<file path="config.mk">
export PLATFORM = ihp-sg13g2
export DESIGN_NAME = imul_issue_ctrl
export DESIGN_NICKNAME = d
export VERILOG_FILES = /design/src/rtl/imul_pkg.sv /design/src/rtl/imul_opnd_fifo.sv /design/src/rtl/imul_issue_ctrl.sv
export SDC_FILE = /design/constraint.sdc
export NUM_CORES = 1
export LEC_CHECK = 0
export ABC_AREA = 1
export BUFFER_PORTS_ARGS = -buffer_cell sg13g2_buf_2
export CAP_MARGIN = 0
export CELL_PAD_IN_SITES_DETAIL_PLACEMENT = 2
export CELL_PAD_IN_SITES_GLOBAL_PLACEMENT = 2
export CORE_UTILIZATION = 35
export DETAILED_ROUTE_END_ITERATION = 16
export GPL_ROUTABILITY_DRIVEN = 1
export MAX_ROUTING_LAYER = Metal4
export PLACE_DENSITY = 0.88
export SLEW_MARGIN = 20
export SYNTH_ARGS = -nofsm -noshare
export SYNTH_HDL_FRONTEND = slang
export SYNTH_SLANG_ARGS = --single-unit
</file>
<file path="constraint.sdc">
create_clock -name clk -period 1 [get_ports clk]
set_input_delay 0.15 -clock clk [delete_from_list [all_inputs] [get_ports clk]]
set_output_delay 0.15 -clock clk [all_outputs]
set_load 0.005 [all_outputs]
</file>
<file path="src/rtl/imul_pkg.sv">
// Shared types and widths for the iterative-multiplier issue controller.
package imul_pkg;

  localparam int IMUL_A_W       = 8;
  localparam int IMUL_B_W       = 32;
  localparam int IMUL_P_W       = 40;
  // Tag field in the FIFO entry is sized for the widest supported TAG_W.
  localparam int IMUL_TAG_MAX_W = 16;

  typedef enum logic [1:0] {
    ST_IDLE  = 2'd0,
    ST_ISSUE = 2'd1,
    ST_WAIT  = 2'd2
  } imul_state_e;

  typedef struct packed {
    logic [IMUL_TAG_MAX_W-1:0] tag;
    logic [IMUL_A_W-1:0]       a;
    logic [IMUL_B_W-1:0]       b;
  } imul_entry_t;

endpackage

</file>
<file path="src/rtl/imul_opnd_fifo.sv">
// Operand FIFO: DEPTH entries of W bits, pointers carry an extra wrap bit
// so full and empty are distinguished without a counter.
module imul_opnd_fifo #(
  parameter int DEPTH = 4,
  parameter int W     = 8
) (
  input  logic         clk,
  input  logic         rst_n,
  input  logic         push_i,
  input  logic [W-1:0] din_i,
  input  logic         pop_i,
  output logic [W-1:0] dout_o,
  output logic         full_o,
  output logic         empty_o
);

  localparam int AW = $clog2(DEPTH);

  logic [W-1:0] mem_q [DEPTH];
  logic [AW:0]  wr_ptr_q, wr_ptr_d;
  logic [AW:0]  rd_ptr_q, rd_ptr_d;
  logic         do_push, do_pop;

  assign empty_o = (wr_ptr_q == rd_ptr_q);
  assign full_o  = (wr_ptr_q[AW] != rd_ptr_q[AW]) &&
                   (wr_ptr_q[AW-1:0] == rd_ptr_q[AW-1:0]);

  // A push into a full FIFO is legal when the head leaves in the same cycle.
  assign do_pop   = pop_i && !empty_o;
  assign do_push  = push_i && (!full_o || do_pop);
  assign wr_ptr_d = wr_ptr_q + {{AW{1'b0}}, do_push};
  assign rd_ptr_d = rd_ptr_q + {{AW{1'b0}}, do_pop};
  assign dout_o   = mem_q[rd_ptr_q[AW-1:0]];

  always_ff @(posedge clk or negedge rst_n) begin
    if (!rst_n) begin
      wr_ptr_q <= '0;
      rd_ptr_q <= '0;
    end else begin
      wr_ptr_q <= wr_ptr_d;
      rd_ptr_q <= rd_ptr_d;
    end
  end

  always_ff @(posedge clk) begin
    if (do_push) mem_q[wr_ptr_q[AW-1:0]] <= din_i;
  end

endmodule

</file>
<file path="src/rtl/imul_issue_ctrl.sv">
// Issue controller for the 8x32 iterative multiplier: buffers tagged requests,
// issues one at a time, holds the product for drain. IMUL_ISSUE_PERF_EN adds counters.
module imul_issue_ctrl
  import imul_pkg::*;
#(
  parameter int DEPTH = 4,
  parameter int TAG_W = 4
) (
  input  logic                clk,
  input  logic                reset,
  input  logic                in_val,
  output logic                in_rdy,
  input  logic [IMUL_A_W-1:0] in_a,
  input  logic [IMUL_B_W-1:0] in_b,
  input  logic [TAG_W-1:0]    in_tag,
  output logic [IMUL_A_W-1:0] mul_a,
  output logic [IMUL_B_W-1:0] mul_b,
  output logic                mul_val_op,
  input  logic                mul_commit,
  input  logic [IMUL_P_W-1:0] mul_p,
  output logic                out_val,
  input  logic                out_rdy,
  output logic [IMUL_P_W-1:0] out_p,
  output logic [TAG_W-1:0]    out_tag,
  output imul_state_e         dbg_state_o
`ifdef IMUL_ISSUE_PERF_EN
  ,
  output logic [31:0]         perf_ops,
  output logic [31:0]         perf_stall
`endif
);

  // Both interfaces: a transfer happens on a rising edge where valid && ready;
  // a producer keeps valid and data stable until that transfer.
  imul_state_e         state_q, state_d;
  imul_entry_t         push_entry, head_entry;
  logic                fifo_full, fifo_empty, fifo_pop, fifo_push;
  logic                capture;
  logic [IMUL_A_W-1:0] mul_a_q;
  logic [IMUL_B_W-1:0] mul_b_q;
  logic [TAG_W-1:0]    tag_q, out_tag_q;
  logic [IMUL_P_W-1:0] out_p_q;
  logic                out_val_q;
  logic                unused_tag_hi;

  assign in_rdy     = reset && !fifo_full;
  assign fifo_push  = in_val && in_rdy;
  assign push_entry = '{tag: IMUL_TAG_MAX_W'(in_tag), a: in_a, b: in_b};
  assign unused_tag_hi = ^head_entry.tag;

  imul_opnd_fifo #(
    .DEPTH (DEPTH),
    .W     ($bits(imul_entry_t))
  ) u_fifo (
    .clk     (clk),
    .rst_n   (reset),
    .push_i  (fifo_push),
    .din_i   (push_entry),
    .pop_i   (fifo_pop),
    .dout_o  (head_entry),
    .full_o  (fifo_full),
    .empty_o (fifo_empty)
  );

  always_comb begin
    state_d    = state_q;
    fifo_pop   = 1'b0;
    mul_val_op = 1'b0;
    capture    = 1'b0;
    case (state_q)
      ST_IDLE: begin
        // A pending result blocks issue so only one product is ever in flight.
        if (!fifo_empty && !out_val_q) begin
          fifo_pop = 1'b1;
          state_d  = ST_ISSUE;
        end
      end
      ST_ISSUE: begin
        mul_val_op = 1'b1;
        state_d    = ST_WAIT;
      end
      ST_WAIT: begin
        if (mul_commit) begin
          capture = 1'b1;
          state_d = ST_IDLE;
        end
      end
      default: state_d = ST_IDLE;
    endcase
  end

  always_ff @(posedge clk or negedge reset) begin
    if (!reset) begin
      state_q   <= ST_IDLE;
      mul_a_q   <= '0;
      mul_b_q   <= '0;
      tag_q     <= '0;
      out_p_q   <= '0;
      out_tag_q <= '0;
      out_val_q <= 1'b0;
    end else begin
      state_q <= state_d;
      if (fifo_pop) begin
        mul_a_q <= head_entry.a;
        mul_b_q <= head_entry.b;
        tag_q   <= head_entry.tag[TAG_W-1:0];
      end
      if (capture) begin
        out_p_q   <= mul_p;
        out_tag_q <= tag_q;
        out_val_q <= 1'b1;
      end else if (out_val_q && out_rdy) begin
        out_val_q <= 1'b0;
      end
    end
  end

  assign mul_a       = mul_a_q;
  assign mul_b       = mul_b_q;
  assign out_val     = out_val_q;
  assign out_p       = out_p_q;
  assign out_tag     = out_tag_q;
  assign dbg_state_o = state_q;

`ifdef IMUL_ISSUE_PERF_EN
  logic [31:0] perf_ops_q, perf_stall_q;

  always_ff @(posedge clk or negedge reset) begin
    if (!reset) begin
      perf_ops_q   <= '0;
      perf_stall_q <= '0;
    end else begin
      if (mul_val_op)            perf_ops_q   <= perf_ops_q + 32'd1;
      if (out_val_q && !out_rdy) perf_stall_q <= perf_stall_q + 32'd1;
    end
  end

  assign perf_ops   = perf_ops_q;
  assign perf_stall = perf_stall_q;
`endif

endmodule

</file>
==> out/metrics.yaml, run 1 <==
global_route:
  grt_max_degree: 9
  grt_pass1_wl_um: 99200
  grt_pass1_vias: 12200
  grt_remaining_overflow: 0
  grt_antenna_before_repair: 0
  grt_usage_pct: 13.9
yosys:
  synth-seq-area-share_pct: 58.1
  netlist_area_um2: 23000
  synth_cell_types: 22
  ys.flop_type: "dfrbpq_1"
  synth_cells: 1311
  syn_area_per_cell_um2: 17.6
  ys_warn_count: 1
  synth_seq_cells: 273
clocking:
  clk_pin_slew_worst_paths_ns: 0.03
  numCtsBuffers: 44
  insertion_delay_ns: 0.32
  clockBufferDepth: 3
  cts_tree: "built"
  cts.sinks: 273
  clockRootBuffer: "buf_8"
  htree_levels: 3
status:
  violations: "setup timing"
  status: "complete, but fails checks"
die:
  die_w_um: 292
  core_um2: 64800
  die-area_um2: 85000
  io_pins: 178
  taps: 0
  rows: 67
  initial_core_util_pct: 35.5
  fp.dieH_um: 292
critical_path:
  critPathMaxFanout: 6
  crit_type: "reg2reg"
  regToRegEndpoint: "u_fifo.mem_q[3][10]$_DFFE_PP_"
  r2r_cells: 11
  crit_end: "u_fifo.mem_q[3][10]$_DFFE_PP_"
  crit_start: "u_fifo.wr_ptr_q[0]$_DFF_PN0_"
  path_cells: "xnor2_1 > buf_1 > nand2_2 > nor2b_2 > nor3_2 > nand3_1 > buf_8 > buf_16 > buf_16 > nand2_1 > nand2_1"
  worstSetupStartpointType: "flop"
  worstPathRequired_ns: 1.19
  critPathMaxStageDelay_ns: 0.22
  r2r_start: "u_fifo.wr_ptr_q[0]$_DFF_PN0_"
  endpoint_kind: "flop"
  cp.arrival_ns: 1.64
  rrSetupSlack_ns: -0.45
  slowest_stage: "nand3_1"
detailed_routing:
  antenna_left: 0
  drt_wl_total_um: 75600
  route.metal3.wl_um: 28800
  dr.pass1.iters: 4
  post-route-drc-count: 0
  vias_per_cell: 6.25
  metal4_length_um: 2920
  drt_iter0_drc: 756
  drt-metal2-wl_um: 43900
  vias: 11700
  routedWlPerCell_um: 40.3
sta:
  hold_viol: 0
  post-route-min-period_ns: 1.45
  finClkSkew_ns: 0.0136
  min_period_over_period_pct: 145
  setup_viol: 227
  tightest_slew_ns: 0.328
  drv_slew: 0
  rsz0062_at_grt: "yes"
  tns_ns: -76.50
  hold_slack_ns: 0.0313
  fin_ws_ns: -0.451
  fmax_ghz: 0.689
  worst_slew_margin_rel_pct: 86.9
  drv_fanout: 0
cells_and_area:
  drive_gt1_share_pct: 34.9
  post-route-util_pct: 51.8
  antenna_cells: 0
  fin_area_um2: 33600
  final_common_cell: "dfrbpq_1"
  nets: 1960
  syn2layout_area_growth_pct: 45.9
  mostFrequentLayoutCells: "dfrbpq_1 (266), nand2_2 (218), buf_2 (205)"
  nFillCells: 3798
power:
  seqPwrFrac_pct: 43.3
  switching_share_pct: 28.9
  powerDensity_nw_per_um2: 1670
  comb_power_share_pct: 38.4
  total_power_mw: 56.0
  p_switching_mw: 16.2
  clockPowerShare_pct: 18.3
  internal_power_mw: 39.8
  leakagePower_nw: 2250
  max-vdd-ir-drop_mv: 41.7
worst_hold_path:
  hold_class: "in2reg"
placed_design:
  portBuffers: 177
  dpl_cell_area_um2: 27800
  gp_congestion: 0.596
  dp_hpwl_um: 44600
flow_run:
  drv_cap: 0
-- how the worst min path moves through the flow --
| stage | start | end | slack, ns | cells past startpoint |
|---|---|---|---|---|
| finish | in_a[1] | u_fifo.mem_q[0][33]$_DFFE_PP_ | 0.03 | 3 |
| global route | mul_p[29] | out_p[29]$_DFFE_PN0P_ | -0.0007 | 2 |
| CTS | mul_p[3] | out_p[3]$_DFFE_PN0P_ | 0.002 | 2 |
| detailed placement | u_fifo.mem_q[0][22]$_DFFE_PP_ | u_fifo.mem_q[0][22]$_DFFE_PP_ | 0.28 | 2 |
| global placement | u_fifo.mem_q[2][27]$_DFFE_PP_ | u_fifo.mem_q[2][27]$_DFFE_PP_ | 0.27 | 2 |
| floorplan | out_rdy | out_val$_DFFE_PN0P_ | 0.22 | 1 |
-- timing repair --
item / in CTS / in global routing
pin swaps: 119 / 49
setup endpoints to repair: 252 / 241
setup buffers: 24 / 20
resized for setup: 198 / 223
endpoints found under the hold margin: 1 / 4
hold buffers: 1 / 4
-- power groups by stage --
stage	clock network [mW]	registers, mW	logic (mW)
floorplan	0	23.3	8.39
global placement	0	23.5	14.6
detailed placement	0	23.8	15.4
CTS	10.1	23.8	17.9
global route	10.7	24.6	22.9
finish	10.2	24.2	21.5
-- synth_stat cells (3+ instances only) --
cell        n  area share, %
a21oi_1    48            1.9
buf_1      45            1.4
buf_2      17           0.67
buf_4       9           0.57
buf_8      31            3.2
dfrbpq_1  273             58
inv_1      57            1.3
mux2_1     80            6.3
nand2_1   361             11
nand3_1   183            7.2
nor2_1     51            1.6
nor2b_1     3           0.12
o21ai_1   137            5.4
xnor2_1     7           0.44
-- per-layer routing --
metal	vias to the layer above	part of all wire, %	track usage [%]
Metal1	5520	-	-
Metal2	5874	58	26.8
Metal3	331	38	14.4
Metal4	0	3.9	0.362
Metal5	-	0	-
-- cell type report --
class                           count  area, um2  area share (%)
Sequential cell                   273      13400            39.8
Multi-Input combinational cell    878       8860            26.4
Timing Repair Buffer              441       7660            22.8
Clock buffer                       50       2070            6.17
Tie cell                          176       1280            3.80
Inverter                           57        327           0.972
Clock inverter                      1       5.44          0.0162
-- sequential cells by signal (all words and copies together) (netlist names) --
| register | count |
|---|---|
| out_p | 40 |
| out_val | 1 |
| dbg_state_o | 2 |
| mul_a | 8 |
| tag_q | 4 |
| mul_b | 32 |
| u_fifo.rd_ptr_q | 3 |
| u_fifo.wr_ptr_q | 3 |
| out_tag | 4 |
| u_fifo.mem_q | 176 |
-- through the flow --
step | instances | setup slack, ns
6_report | 1876 | -0.451
2_1_floorplan | 1486 | -0.0680
3_3_place_gp | 1778 | -0.224
5_1_grt | 1876 | -0.517
3_5_place_dp | 1779 | -0.395
4_1_cts | 1854 | -0.254
-- worst max-delay path: cells and delay by family, from the launching register on --
family	cells	cell delay (ns)
xor gates and xnor gates	1	0.15
buffers and inverters	4	0.41
DFF	1	0.19
and+or+nand+nor	6	0.56
-- kinds of logic after synthesis --
group	share of synthesized area [%]
buffers and inverters	7.18
and+or+nand+nor	20.6
muxes	6.30
AOI/OAI and AO/OA	7.29
other	0.0315
xor gates and xnor gates	0.504
DFF	58.1
(Power assumes the default switching activity.)
==> inputs of run 2 (changes only) <==
--- a/config.mk
+++ b/config.mk
@@ -19,3 +19,4 @@
 export SYNTH_ARGS = -nofsm -noshare
 export SYNTH_HDL_FRONTEND = slang
 export SYNTH_SLANG_ARGS = --single-unit
+export TNS_END_PERCENT = 10
==> run 2 against run 1 <==
The run still ends with setup timing unresolved. Clock power about the same. Non-clock buffer count increased by 2. Register-to-register slack got worse by 0.08 ns. Final area decreased by 3.1%. Hold slack better by 0.0055 ns. Combinational power fell by 7%. Via count rose by 7.8%.
==> out/metrics.yaml, run 2 (synthesis gave the netlist of run 1 again) <==
status:
  status: "complete, but fails checks"  # unchanged
  violations: "setup timing"  # unchanged
die:
  die-area_um2: 85000  # unchanged
  taps: 0  # unchanged
  core_um2: 64800  # unchanged
  fp.dieH_um: 292  # unchanged
  die_w_um: 292  # unchanged
  initial_core_util_pct: 35.5  # unchanged
  rows: 67  # unchanged
  io_pins: 178  # unchanged
critical_path:
  cp.arrival_ns: 1.72  # was 1.64 ns
  slowest_stage: "dfrbpq_2"  # was nand3_1
  cp_common_cell: "nand3_1"
  path_buf_inv: 5  # was 4
  critPathMaxStageDelay_ns: 0.19  # was 0.22 ns
  crit_start: "u_fifo.wr_ptr_q[1]$_DFF_PN0_"  # was u_fifo.wr_ptr_q[0]$_DFF_PN0_
  critPathMaxFanout: 8  # was 6
  worstPathRequired_ns: 1.18  # was 1.19 ns
  endpoint_kind: "flop"  # unchanged
  r2r_start: "u_fifo.wr_ptr_q[1]$_DFF_PN0_"  # was u_fifo.wr_ptr_q[0]$_DFF_PN0_
  critical-path-top-delay-family: "buffers and inverters"  # was simple AND/OR/NAND/NOR gates
  path_cells: "xnor2_1 > buf_1 > nand3_1 > nand3_1 > buf_4 > nor2_2 > buf_8 > buf_16 > buf_2 > nand3_1 > nand2_1"  # was xnor2_1 > buf_1 > nand2_2 > nor2b_2 > nor3_2 > nand3_1 > buf_8 > buf_16 > buf_16 > nand2_1 > nand2_1
  worstSetupStartpointType: "flop"  # unchanged
  crit_type: "reg2reg"  # unchanged
cells_and_area:
  mostFrequentLayoutCells: "dfrbpq_1 (268), buf_2 (218), nand2_2 (204)"  # was dfrbpq_1 (266), nand2_2 (218), buf_2 (205)
  nets: 1962  # was 1960
  largest_register_ff_count: 176  # unchanged
  drive_gt1_share_pct: 33.6  # was 34.9%
  final_common_cell: "dfrbpq_1"  # unchanged
  nFillCells: 3872  # was 3798
  antenna_cells: 0  # unchanged
  syn2layout_area_growth_pct: 41.4  # was 45.9%
sta:
  worst_slew_margin_rel_pct: 88.0  # was 86.9%
  hold_viol: 0  # unchanged
  fmax_ghz: 0.653  # was 0.689 GHz
  post-route-min-period_ns: 1.53  # was 1.45 ns
  drv_fanout: 0  # unchanged
  tightest_slew_ns: 0.300  # was 0.328 ns
  drv_slew: 0  # unchanged
  tns_ns: -86.94  # was -76.50 ns
  rsz0062_at_grt: "yes"  # unchanged
  fin_ws_ns: -0.533  # was -0.451 ns
  setup_viol: 252  # was 227
  min_period_over_period_pct: 153  # was 145%
  finClkSkew_ns: 0.0164  # was 0.0136 ns
clocking:
  numCtsBuffers: 44  # unchanged
  cts.sinks: 273  # unchanged
  clk_pin_slew_worst_paths_ns: 0.03  # about the same
  clockBufferDepth: 3  # unchanged
  clockRootBuffer: "buf_8"  # unchanged
  cts_tree: "built"  # unchanged
  htree_levels: 3  # unchanged
  insertion_delay_ns: 0.32  # about the same
detailed_routing:
  vias_per_cell: 6.73  # was 6.25
  routedWlPerCell_um: 46.0  # was 40.3 um
  drt_wl_total_um: 86300  # was 75600 um
  post-route-drc-count: 0  # unchanged
  dr.pass1.iters: 4  # unchanged
  drt_iter0_drc: 1067  # was 756
  vias: 12600  # was 11700
  antenna_left: 0  # unchanged
power:
  total_power_mw: 55.0  # was 56.0 mW
  max-vdd-ir-drop_mv: 51.9  # was 41.7 mV
  leakagePower_nw: 2290  # was 2250 nW
  powerDensity_nw_per_um2: 1690  # was 1670 nW/um2
global_route:
  grt_max_degree: 9  # unchanged
  grt_pass1_wl_um: 112000  # was 99200 um
  grt_usage_pct: 16.1  # was 13.9%
  grt_remaining_overflow: 0  # unchanged
  grt_antenna_before_repair: 0  # unchanged
  grt_pass1_vias: 12700  # was 12200
placed_design:
  portBuffers: 177  # unchanged
  gp_congestion: 0.576  # was 0.596
  dp_hpwl_um: 46300  # was 44600 um
worst_hold_path:
  hold_class: "in2reg"  # unchanged
  hp-start: "in_b[7]"  # was in_a[1]
flow_run:
  drv_cap: 0  # unchanged
## run 2: layer usage
layer	global-route usage (%)	vias up	wire length [um]
Metal1	-	5506	-
Metal3	14.5	477	30100
Metal2	33.3	6658	51000
Metal5	-	-	0
Metal4	0.836	0	5200
## run 2: path summary, 6_finish.rpt
check                                           endpoint  slack [ns]  depth (start not counted)
max                        u_fifo.mem_q[3][13]$_DFFE_PP_       -0.53                         11
max reg2reg                u_fifo.mem_q[3][13]$_DFFE_PP_       -0.53                         11
max in group asynchronous           mul_b[8]$_DFFE_PN0P_        0.19                          4
min in group asynchronous   u_fifo.wr_ptr_q[1]$_DFF_PN0_        0.16                          2
min reg2reg                u_fifo.mem_q[0][19]$_DFFE_PP_        0.29                          2
min                         u_fifo.mem_q[3][7]$_DFFE_PP_        0.04                          3
## run 2: where the power goes
part | internal (mW) | switching [mW] | total [mW]
registers | 21.9 | 2.58 | 24.5
clock network | 6.60 | 3.78 | 10.4
logic | 9.43 | 10.7 | 20.1
## run 2: cell type report
type,count,area [um2],area share (%)
inverters,57,323,0.992
flip-flops and latches,273,13400,41.1
clock buffers,50,2070,6.36
multi-input cells,878,8760,26.9
tie cells,176,1280,3.92
repair buffers,443,6730,20.7
clock inverters,1,5.44,0.0167
## run 2: tightest hold or removal path, stage by stage
cell and delay (ns):
buf_2 0.08, nand3_1 0.05, nand2_1 0.04
## run 2: stage by stage
step	cells	hold WS (ns)	cell area, um2	setup slack, ns	util [%]
6_report	1878	0.0367	32600	-0.533	50.2
5_1_grt	1878	-0.00636	32600	-0.590	50.2
4_1_cts	1864	0.00642	31200	-0.312	48.1
3_5_place_dp	1797	0.279	27700	-0.375	42.7
3_3_place_gp	1796	0.274	27700	-0.194	42.7
2_1_floorplan	1486	0.224	24300	-0.0680	-
## run 2: what timing repair did
item | 4_1_cts | 5_1_grt
hold buffers | 1 | 3
setup buffers | 17 | 11
setup endpoints to repair | 266 | 267
gates resized for setup | 194 | 185
hold endpoints to repair | 1 | 3
pin swaps | 23 | 67
gates cloned | 0 | 0
